File: config.mk
export PLATFORM = ihp-sg13g2
export DESIGN_NAME = uart_tx_frame_p
export DESIGN_NICKNAME = d
export VERILOG_FILES = /design/src/rtl/uart_tx_frame_p.sv
export SDC_FILE = /design/constraint.sdc
export NUM_CORES = 1
export LEC_CHECK = 0
export BUFFER_PORTS_ARGS = -buffer_cell sg13g2_buf_2
export CORE_AREA = 22 22 85 88
export DETAILED_ROUTE_END_ITERATION = 8
export DIE_AREA = 0 0 107 110
export GPL_TIMING_DRIVEN = 0
export HOLD_SLACK_MARGIN = 0.1
export PLACE_DENSITY = 0.83
export SKIP_LAST_GASP = 1
export SLEW_MARGIN = 30
export SYNTH_ARGS = -nofsm -noshare
export SYNTH_HDL_FRONTEND = slang
export SYNTH_SLANG_ARGS = --single-unit
File: constraint.sdc
create_clock -name clk -period 1.5 [get_ports clk]
set_input_delay 0.225 -clock clk [delete_from_list [all_inputs] [get_ports clk]]
set_output_delay 0.225 -clock clk [all_outputs]
set_load 0.01 [all_outputs]
File: src/rtl/uart_tx_frame_p.sv
`default_nettype none
// ============================================================================
// Module      : uart_tx_frame_p
// Description : Parametrised UART transmit engine. The FSM, serializer, parity
//               generator and output mux live in one block. A frame is
//               start bit, DATA_W payload bits (LSB first), an optional
//               even/odd parity bit and one or two stop bits. Frames can run
//               back to back with no idle gap between them.
// Ports       : clk        - single clock for all logic
//               rst        - synchronous, active-high reset
//               p_data     - parallel payload, LSB transmitted first
//               data_valid - request to send p_data, accepted when ready=1
//               par_en     - 1 = insert parity bit after the data
//               par_typ    - 0 = even parity, 1 = odd parity
//               stop2      - 0 = one stop bit, 1 = two stop bits
//               ready      - a frame can be accepted this cycle
//               busy       - frame in progress
//               frame_done - one-cycle pulse in the final clk of the last stop bit
//               tx_out     - registered serial line, idles high
// Revision    : 1.0 - initial release
// ============================================================================
module uart_tx_frame_p #(
    parameter int DATA_W       = 8,
    parameter int CLKS_PER_BIT = 1
) (
    input  logic              clk,
    input  logic              rst,
    input  logic [DATA_W-1:0] p_data,
    input  logic              data_valid,
    input  logic              par_en,
    input  logic              par_typ,
    input  logic              stop2,
    output logic              ready,
    output logic              busy,
    output logic              frame_done,
    output logic              tx_out
);

    localparam int c_CW = (CLKS_PER_BIT > 1) ? $clog2(CLKS_PER_BIT) : 1;
    localparam int c_BW = $clog2(DATA_W);

    localparam logic [c_CW-1:0] c_BAUD_LAST = c_CW'(CLKS_PER_BIT - 1);
    localparam logic [c_BW-1:0] c_BIT_LAST  = c_BW'(DATA_W - 1);

    localparam logic [2:0] c_IDLE   = 3'd0;
    localparam logic [2:0] c_START  = 3'd1;
    localparam logic [2:0] c_DATA   = 3'd2;
    localparam logic [2:0] c_PARITY = 3'd3;
    localparam logic [2:0] c_STOP   = 3'd4;

    logic [2:0]        r_state;
    logic [c_CW-1:0]   r_baud_cnt;
    logic [c_BW-1:0]   r_bit_cnt;
    logic              r_stop_cnt;
    logic [DATA_W-1:0] r_data;
    logic              r_par_en;
    logic              r_par_typ;
    logic              r_stop2;
    logic              r_tx;

    logic [2:0]        w_state_nxt;
    logic [c_CW-1:0]   w_baud_nxt;
    logic [c_BW-1:0]   w_bit_nxt;
    logic              w_stop_nxt;
    logic              w_tx_nxt;
    logic              w_bit_end;
    logic              w_last_stop;
    logic              w_accept;

    assign w_bit_end   = (r_baud_cnt == c_BAUD_LAST);
    assign w_last_stop = (r_state == c_STOP) && w_bit_end && (r_stop_cnt == r_stop2);
    assign w_accept    = data_valid & ready;
    assign tx_out      = r_tx;

    // ------------------------------------------------------------------------
    // State, counters, config latches and the registered serial line
    // ------------------------------------------------------------------------
    always_ff @(posedge clk) begin
        assert (DATA_W >= 5 && DATA_W <= 9 && CLKS_PER_BIT >= 1)
            else $error("uart_tx_frame_p: unsupported parameters DATA_W=%0d CLKS_PER_BIT=%0d",
                        DATA_W, CLKS_PER_BIT);
        if (rst) begin
            r_state    <= c_IDLE;
            r_baud_cnt <= '0;
            r_bit_cnt  <= '0;
            r_stop_cnt <= 1'b0;
            r_data     <= '0;
            r_par_en   <= 1'b0;
            r_par_typ  <= 1'b0;
            r_stop2    <= 1'b0;
            r_tx       <= 1'b1;
        end else begin
            r_state    <= w_state_nxt;
            r_baud_cnt <= w_baud_nxt;
            r_bit_cnt  <= w_bit_nxt;
            r_stop_cnt <= w_stop_nxt;
            r_tx       <= w_tx_nxt;
            if (w_accept) begin
                r_data    <= p_data;
                r_par_en  <= par_en;
                r_par_typ <= par_typ;
                r_stop2   <= stop2;
            end
        end
    end

    // ------------------------------------------------------------------------
    // Next-state and next-counter logic
    // ------------------------------------------------------------------------
    always_comb begin
        w_state_nxt = r_state;
        w_baud_nxt  = r_baud_cnt;
        w_bit_nxt   = r_bit_cnt;
        w_stop_nxt  = r_stop_cnt;

        // The baud counter free-runs through every bit of a frame and wraps
        // at each bit boundary, so back-to-back frames start at zero too.
        if (r_state != c_IDLE) begin
            w_baud_nxt = w_bit_end ? '0 : r_baud_cnt + 1'b1;
        end

        case (r_state)
            c_IDLE: begin
                if (w_accept) w_state_nxt = c_START;
            end
            c_START: begin
                if (w_bit_end) w_state_nxt = c_DATA;
            end
            c_DATA: begin
                if (w_bit_end) begin
                    if (r_bit_cnt == c_BIT_LAST) begin
                        w_bit_nxt   = '0;
                        w_state_nxt = r_par_en ? c_PARITY : c_STOP;
                    end else begin
                        w_bit_nxt = r_bit_cnt + 1'b1;
                    end
                end
            end
            c_PARITY: begin
                if (w_bit_end) w_state_nxt = c_STOP;
            end
            c_STOP: begin
                if (w_bit_end) begin
                    if (w_last_stop) begin
                        w_stop_nxt  = 1'b0;
                        w_state_nxt = w_accept ? c_START : c_IDLE;
                    end else begin
                        w_stop_nxt = 1'b1;
                    end
                end
            end
            default: w_state_nxt = c_IDLE;
        endcase
    end

    // ------------------------------------------------------------------------
    // Outputs. The serial value is chosen from the *next* state so that the
    // registered line changes on the same edge as the state.
    // ------------------------------------------------------------------------
    always_comb begin
        busy       = (r_state != c_IDLE);
        ready      = (r_state == c_IDLE) || w_last_stop;
        frame_done = w_last_stop;

        // DATA is only ever entered from START, so r_data is already latched
        // for the current frame whenever it is read here.
        case (w_state_nxt)
            c_START:  w_tx_nxt = 1'b0;
            c_DATA:   w_tx_nxt = r_data[w_bit_nxt];
            c_PARITY: w_tx_nxt = (^r_data) ^ r_par_typ;
            default:  w_tx_nxt = 1'b1;
        endcase
    end

endmodule
`default_nettype wire

* Word-level counts from Yosys, hierarchy flattened *
Cells that the tools add are included.

storage, ports and cells
  register bits = 20
  input port bits = 14
  output and inout bits = 4
  word-level logic and storage cells = 49

cells by class
  $add $sub $neg = 2
  order comparisons = 1
  equal/unequal tests = 9
  multiplexer cells = 18
  bitwise logic cells = 3
  reductions and logical operators = 7

operators by type and width
  cell                                                 count
  2-to-1 mux 3 bit                                     11
  one-hot mux 3 bit (5 select lines)                   1
  == test 3 x 2 -> 1 bit (second input constant)       4
  parity 8 bit                                         1
  == test 3 x 1 -> 1 bit (second input constant)       2
  == test 3 bit (second input constant)                2
  < comparator 3 x 4 -> 1 bit (second input constant)  1
  2-to-1 mux 1 bit                                     4
  adder 3 x 1 -> 3 bit (second input constant)         1
  binary-select mux 1 bit (select 3 bit)               1
  logical NOT 3 bit                                    1
  one-hot mux 1 bit (3 select lines)                   1
  nonzero test 3 bit                                   1
  logical AND 1 bit                                    2
  AND reduction 2 bit                                  1
  adder 1 bit (second input constant)                  1
  bitwise AND 1 bit                                    1
  == test 1 bit                                        1
  logical OR 1 bit                                     1
  inverter 1 bit                                       1
  XOR 1 bit                                            1

* Depth between registers and ports, before layout *
Gate-level depths: netlist of the first run.

  word-level depth = 11
  depth in mapped cells = 7
  depth with buffers taken out = 6

* Least setup slack after synthesis of the first run *
No wires, ideal clock.

  kind = flip-flop to flip-flop
  from = reg r_state[1]
  to = reg r_tx (netlist: tx_out)
  arrival time = 0.968 ns
  data required time = 1.376 ns
  slack = 0.408 ns
  cell stages (with the launch flop) = 7
  path buffers = 0
  cells stage by stage = dfrbpq_1 nor2b_2 nand3_1 a221oi_1 a21o_1 a221oi_1 or4_1

between the ends
  cells in the longest elaborated chain, start to end = 11
  elaborated cells on any way between the ends = 25

RTL lines
  what                                                              RTL line  RTL
  from (decl)                                                       51        logic [2:0] r_state;
  from (signal assigned)                                            83        r_state <= c_IDLE;
  from (signal assigned)                                            93        r_state <= w_state_nxt;
  == test 3 bit                                                     71, 122
  logical AND 1 bit (2 in series)                                   71        assign w_last_stop = (r_state == c_STOP) && w_bit_end && (r_stop_cnt == r_stop2);
  logical OR 1 bit                                                  162       ready = (r_state == c_IDLE) || w_last_stop;
  bitwise AND 1 bit                                                 72        assign w_accept = data_valid & ready;
  2-to-1 mux 1 bit                                                  146       w_state_nxt = w_accept ? c_START : c_IDLE;
  2-to-1 mux 3 bit                                                  144       if (w_last_stop) begin
  2-to-1 mux 3 bit                                                  143       if (w_bit_end) begin
  one-hot mux 3 bit (5 select lines)                                122       case (r_state)
  == test 3 x 2 -> 1 bit or == test 3 x 1 -> 1 bit (tied branches)  167       case (w_state_nxt)
  one-hot mux 1 bit (3 select lines) (*)                            167
  to (signal assigned)                                              97        r_tx <= w_tx_nxt;
  to (decl)                                                         59        logic r_tx;

Mark *: on every way between the ends. The rest lies on a longest branch, timed or not. The select of a mux whose other input is x is not followed.
A chain may end at the register's enable or synchronous reset.

* Worst setup path in the final report of the first run *
  from = reg r_bit_cnt[1]
  to = reg r_tx (netlist: tx_out)

between the ends
  cells in the longest elaborated chain, start to end = 7
  elaborated cells on any way between the ends = 14

RTL lines
  what                                                   RTL line  RTL
  from (decl)                                            53        logic [c_BW-1:0] r_bit_cnt;
  from (signal assigned)                                 95        r_bit_cnt <= w_bit_nxt;
  adder 3 x 1 -> 3 bit or == test 3 bit (tied branches)  135, 131
  2-to-1 mux 3 bit                                       131       if (r_bit_cnt == c_BIT_LAST) begin
  2-to-1 mux 3 bit                                       130       if (w_bit_end) begin
  2-to-1 mux 3 bit                                       122
  binary-select mux 1 bit (select 3 bit)                 169       c_DATA: w_tx_nxt = r_data[w_bit_nxt];
  2-to-1 mux 1 bit (not written as such)                 169
  one-hot mux 1 bit (3 select lines) (*)                 167

Marked as above.

==> metrics.txt, run 1 <==
status=complete, no violations; XOR/XNOR share of the synthesized area=0.0825; CTS Hold Bufs=0; top_reg_cell synth=dfrbpq_1; startpoint types=flop; Max-slew headroom=0.900; clock buffer count from CTS=5; RSZ-0062 raised after global routing=false; initial antenna violation count=0; CP Max Fanout=8; # IOs=18; hold_ws=0.171 ns; die area=11800 um2; DRC violations left=0; Final Critical Period=1.38 ns; Max Slew Vio Count=0; largest net degree at the start of global routing=9; FILL cells=233; Final Wtd Congestion=0.493; setup TNS=0 ns; share of the synthesized area in the top cell type=0.441; clk_skew=0.00927 ns; final antenna-violating net count=0; sequential cell area=931 um2; first-pass GRT wire length=6820 um; Die W=107 um; pwr dens=427 nW/um2; distinct cell type count after synthesis=30; final hold vios=0; Buffers on Ports=16; VDD IR max=3320 uV; Tap Cells=0; leakage power=104 nW; Max Fclk=0.722 GHz; hold_sp=rst; Tcrit/Tclk final=0.923; drt total wl=4270 um; Cell Area, Synth=2110 um2; routed vias=1128; hpwl dp=3390 um; cell taking the most area after synthesis=dfrbpq_1; mux contribution to synthesized area=0; top-count cell post-synth=nand2_1; Crit Path Class=flop to flop; flops & latches, synth=19; # Max-Cap Violations=0; Worst Setup End Kind=flop; chip height=110 um; routed vias/inst=5.97; delay-heaviest family, CP=simple AND/OR/NAND/NOR gates; crit-path cells=buf_8 -> buf_1 -> nand2_1 -> nor3_2 -> o21ai_1 -> a21o_1 -> a221oi_1 -> or4_1; Initial Utilization=0.522; Clock Path Buffers=2; syn avg cell area=14.9 um2; area of the multi-input gates=1070 um2; vias in the first global route=1059; main combinational cell family by area after synthesis=simple AND/OR/NAND/NOR gates; Hold Crit Class=primary input to flop; clock sink count=19; Clock Pin Slew Worst Setup and Hold Paths=0.06 ns; routed wire length per instance=22.6 um; total gr overflow=0; Reg-to-Reg Start=r_bit_cnt[1]$_SDFF_PP0_; Clock H-tree levels=2; crit-path max cell delay=0.20 ns; setup bufs post-CTS=0; worst path buffer plus inverter count=2; Placed Cells=183; Finished Layout Cells=189; Worst EP arrival=1.48 ns; max-fanout violation count=0; # setup viols final=0; total track usage=0.0544; Tightest Pin Transition=0.251 ns; Compound-Gate Fraction of Synth Area=0.158; Critical Path Source=r_bit_cnt[1]$_SDFF_PP0_; Resized Gates After CTS=0; drt pass-1 iters=4; share of cells above drive strength 1=0.153; CTS root buf=buf_2; CP max stage cell=dfrbpq_1; synth cell count leaders=26 x nand2_1, 23 x a21oi_1, 19 x dfrbpq_1; leading post-synthesis cells by cell area=dfrbpq_1 44%, a21oi_1 9.9%, nand2_1 8.9%; post-synthesis cell count=142; Seq/Total Area, Yosys=0.441; core area=4040 um2; ANT cells=0; Clock Latency Late Sink=0.21 ns; critical path required time=1.59 ns; Layout area overhead=18.2%; Yosys Warn Count=1; CTS tree=built; simple-gate portion of the synthesized area=0.264; # nets final=204; DR iter-0 viols=164; row cnt=17
## sequential cells by signal, summed over array words and instances (netlist names)
signal      flops
tx_out          1
r_data          8
r_state         3
r_bit_cnt       3
r_par_en        1
r_stop2         1
r_par_typ       1
r_stop_cnt      1
## placed cells by master, fill, tap and decap left out, drive strengths merged
master / netlist / layout
nand3: 6 / 6
inv: 7 / 8
xnor2: 9 / 9
tiehi: 1 / 19
a221oi: 3 / 3
nand4: 1 / 1
and2: 2 / 2
xor2: 3 / 3
nand2: 26 / 26
nor3: 4 / 4
or2: 2 / 2
a21oi: 23 / 23
dfrbpq: 19 / 19
or4: 1 / 1
a21o: 2 / 2
nand3b: 2 / 2
buf: 6 / 34
or3: 2 / 2
and3: 3 / 3
a22oi: 1 / 1
nor2: 11 / 11
nor2b: 2 / 2
o21ai: 5 / 5
nand2b: 1 / 1
## worst paths after layout
path / to / slack [ns] / cells after the start
setup reg to reg: tx_out$_SDFF_PP1_ / 0.12 / 8
hold reg to reg: r_par_typ$_SDFFE_PP0P_ / 0.32 / 2
hold / removal: r_data[5]$_SDFFE_PP0P_ / 0.17 / 2
setup / recovery: tx_out$_SDFF_PP1_ / 0.12 / 8
## per-stage QoR
step	instance area (um2)	utilization	setup slack [ns]	power, mW
after global placement	2390	0.590	0.282	0.875
after detailed placement	2440	0.603	0.0738	0.889
after floorplan	2240	-	0.408	0.839
final	2490	0.617	0.115	1.07
after CTS	2490	0.616	0.0461	1.07
after global routing	2490	0.617	0.0168	1.11
## area by class of cell
class | instances | area share
multi-input combinational | 109 | 0.430
sequential | 19 | 0.373
timing repair buffer | 23 | 0.0785
tie | 19 | 0.0553
buffer | 6 | 0.0269
clock buffer | 5 | 0.0182
inverter | 7 | 0.0160
clock inverter | 1 | 0.00218
## cells by family after synthesis
family,Yosys count
simple gates,63
compound gates,34
flops,19
buf+inv,13
xor+xnor,12
other cells,1
## power breakdown
part / internal [mW] / switching (mW)
combinational: 0.0658 / 0.0852
sequential: 0.714 / 0.0157
clock: 0.0684 / 0.117
total: 0.848 / 0.218
## layer usage
layer / routed length, um / vias to the layer above / track usage
Metal1: - / 572 / -
Metal2: 2380 / 485 / 0.160
Metal3: 1530 / 69 / 0.0678
Metal4: 357 / 2 / 0
Metal5: 1 / - / 0
Power figures use the tool's default switching activity.
==> run 2, diff against run 1 <==
--- a/config.mk
+++ b/config.mk
@@ -11,7 +11,7 @@
 export DIE_AREA = 0 0 107 110
 export GPL_TIMING_DRIVEN = 0
 export HOLD_SLACK_MARGIN = 0.1
-export PLACE_DENSITY = 0.83
+export PLACE_DENSITY_LB_ADDON = 0.1
 export SKIP_LAST_GASP = 1
 export SLEW_MARGIN = 30
 export SYNTH_ARGS = -nofsm -noshare
==> run 2 against run 1 <==
Clock skew fell by 0.0020 ns. Core utilization did not move. Global-route usage fell by 0.36 points.
==> metrics.txt, run 2 (synthesis results as in run 1) <==
status=complete, no violations; final hold vios=0 (unchanged); Worst Hold Path EP=r_data[5]$_SDFFE_PP0P_; # setup viols final=0 (unchanged); Top Registers=r_data (8), r_bit_cnt (3), r_state (3); Resized Gates After CTS=0 (unchanged); routed vias/inst=5.75 (-3.7%); hold_sp=rst; DRC violations left=0 (unchanged); Switch Pwr=209 uW (-4.3%); Clock power frac=0.171 (-0.003); # nets final=204 (unchanged); sequential cell area=931 um2 (unchanged); Tcrit/Tclk final=0.936 (+0.0131); Max Slew Vio Count=0 (unchanged); total gr overflow=0 (unchanged); Finished Layout Cells=189 (unchanged); share of cells above drive strength 1=0.153 (unchanged); Worst Setup End Kind=flop; initial antenna violation count=0 (unchanged); reg2reg end=tx_out$_SDFF_PP1_; FILL cells=229 (-1.7%); Die W=107 um (unchanged); Clock H-tree levels=2 (unchanged); # Max-Cap Violations=0 (unchanged); setup TNS=0 ns (unchanged); total power draw=1.06 mW (-0.86%); final antenna-violating net count=0 (unchanged); CP most frequent cell=a221oi_1; total track usage=0.0508 (-0.00359); core area=4040 um2 (unchanged); Reg-to-Reg Start=r_bit_cnt[1]$_SDFF_PP0_; number of flip-flops in the largest register=8 (unchanged); Cell Area, Placed=2440 um2 (unchanged); R2R cell count=8 (unchanged); pwr dens=424 nW/um2 (-0.86%); Tap Cells=0 (unchanged); CTS root buf=buf_2; Final Instance Area=2490 um2 (unchanged); Tightest Pin Transition=0.214 ns (-0.0363 ns); Final Wtd Congestion=0.500 (+1.6%); drt total wl=3920 um (-8.3%); Buffers on Ports=16 (unchanged); CTS tree=built; combinational share of power=0.139 (-0.003); routed wl Metal3=1610 um (+5.0%); area of the multi-input gates=1070 um2 (unchanged); die area=11800 um2 (unchanged); hpwl dp=3210 um (-5.3%); # IOs=18 (unchanged); Metal2 Wirelength=2070 um (-13%); Placed Cells=183 (unchanged); crit-path max cell delay=0.20 ns (about the same); first-pass GRT wire length=6410 um (-6.0%); routed vias=1086 (-3.7%); routed wire length per instance=20.7 um (-8.3%); drt pass-1 iters=4 (unchanged); Reg with most FFs=r_data; startpoint types=flop; PnR worst setup slack=0.0958 ns (-0.0196 ns); CTS Hold Bufs=0 (unchanged); row cnt=17 (unchanged); Final Core Density=0.617 (unchanged); most frequent cells in the layout=26 x nand2_1, 23 x a21oi_1, 21 x buf_2; Clock Path Buffers=2 (unchanged); RSZ-0062 raised after global routing=false; DR iter-0 viols=122 (-26%); setup bufs post-CTS=0 (unchanged); Max-slew headroom=0.914 (+0.0145); vias in the first global route=1063 (+0.38%); Max Fclk=0.712 GHz (-1.4%); Initial Utilization=0.522 (unchanged); hold_ws=0.173 ns (+0.00121 ns); dpl ws=0.0638 ns (-0.0100 ns); clk_skew=0.00722 ns (-0.00205 ns); VDD IR max=4130 uV (+24%); Clock Pin Slew Worst Setup and Hold Paths=0.06 ns (about the same); chip height=110 um (unchanged); Hold Crit Class=primary input to flop; Net Sw Frac=0.197 (-0.00713); crit-path cells=buf_8 -> buf_1 -> and2_1 -> nand3_1 -> a221oi_1 -> a21o_1 -> a221oi_1 -> or4_1; clock buffer count from CTS=5 (unchanged); Layout area overhead=18.2% (unchanged); Clock Latency Late Sink=0.20 ns (about the same); CP max stage cell=dfrbpq_1; clock sink count=19 (unchanged); Worst EP arrival=1.49 ns (about the same); Metal4 wire length=242 um (-32%); CP Max Fanout=8 (unchanged); FF-to-FF setup slack=0.1 ns (-0.02 ns); critical path required time=1.58 ns (about the same); Min-Delay Path Depth=2 (unchanged); max-fanout violation count=0 (unchanged); largest net degree at the start of global routing=9 (unchanged); Crit Path Class=flop to flop; Final Critical Period=1.40 ns (+0.0196 ns); leakage power=104 nW (+0.38%); Flop pwr share=0.690 (+0.006); ANT cells=0 (unchanged); internal power=848 uW (about the same); most common cell after layout, fill and taps aside=nand2_1
==> run 2: critical path: cells and delay by family, from the launching register on <==
family | cells | cell delay, ns
and+or+nand+nor | 3 | 0.44
AOI/OAI and AO/OA | 3 | 0.43
buffers and inverters | 2 | 0.23
DFF | 1 | 0.20
==> run 2: power by group through the flow <==
stage	Combinational (mW)	Sequential [mW]	Clock [mW]
finish	0.146	0.729	0.181
global route	0.164	0.731	0.206
CTS	0.146	0.729	0.188
detailed placement	0.145	0.741	0
global placement	0.134	0.742	0
floorplan	0.100	0.739	0
==> run 2: worst max path at each step <==
stage / start / end / slack (ns) / depth (start not counted)
detailed placement: r_bit_cnt[1]$_SDFF_PP0_ / tx_out$_SDFF_PP1_ / 0.06 / 8
finish: r_bit_cnt[1]$_SDFF_PP0_ / tx_out$_SDFF_PP1_ / 0.1 / 8
CTS: r_bit_cnt[1]$_SDFF_PP0_ / tx_out$_SDFF_PP1_ / 0.04 / 8
global route: r_bit_cnt[1]$_SDFF_PP0_ / tx_out$_SDFF_PP1_ / 0.01 / 8
global placement: r_bit_cnt[0]$_SDFF_PP0_ / tx_out$_SDFF_PP1_ / 0.25 / 6
floorplan: r_state[1]$_SDFF_PP0_ / tx_out$_SDFF_PP1_ / 0.41 / 6
==> run 2: final cells by class <==
cell class	instances	share of cell area
Buffer	6	0.0269
Clock buffer	5	0.0182
Clock inverter	1	0.00218
Inverter	7	0.0160
Multi-Input combinational cell	109	0.430
Sequential cell	19	0.373
Tie cell	19	0.0553
Timing Repair Buffer	23	0.0785
==> run 2: routing by layer <==
metal,global-route usage,vias to the layer above,part of all wire
Metal1,-,571,-
Metal3,0.0707,41,0.41
Metal5,0,-,0
Metal4,0,0,0.062
Metal2,0.140,474,0.53
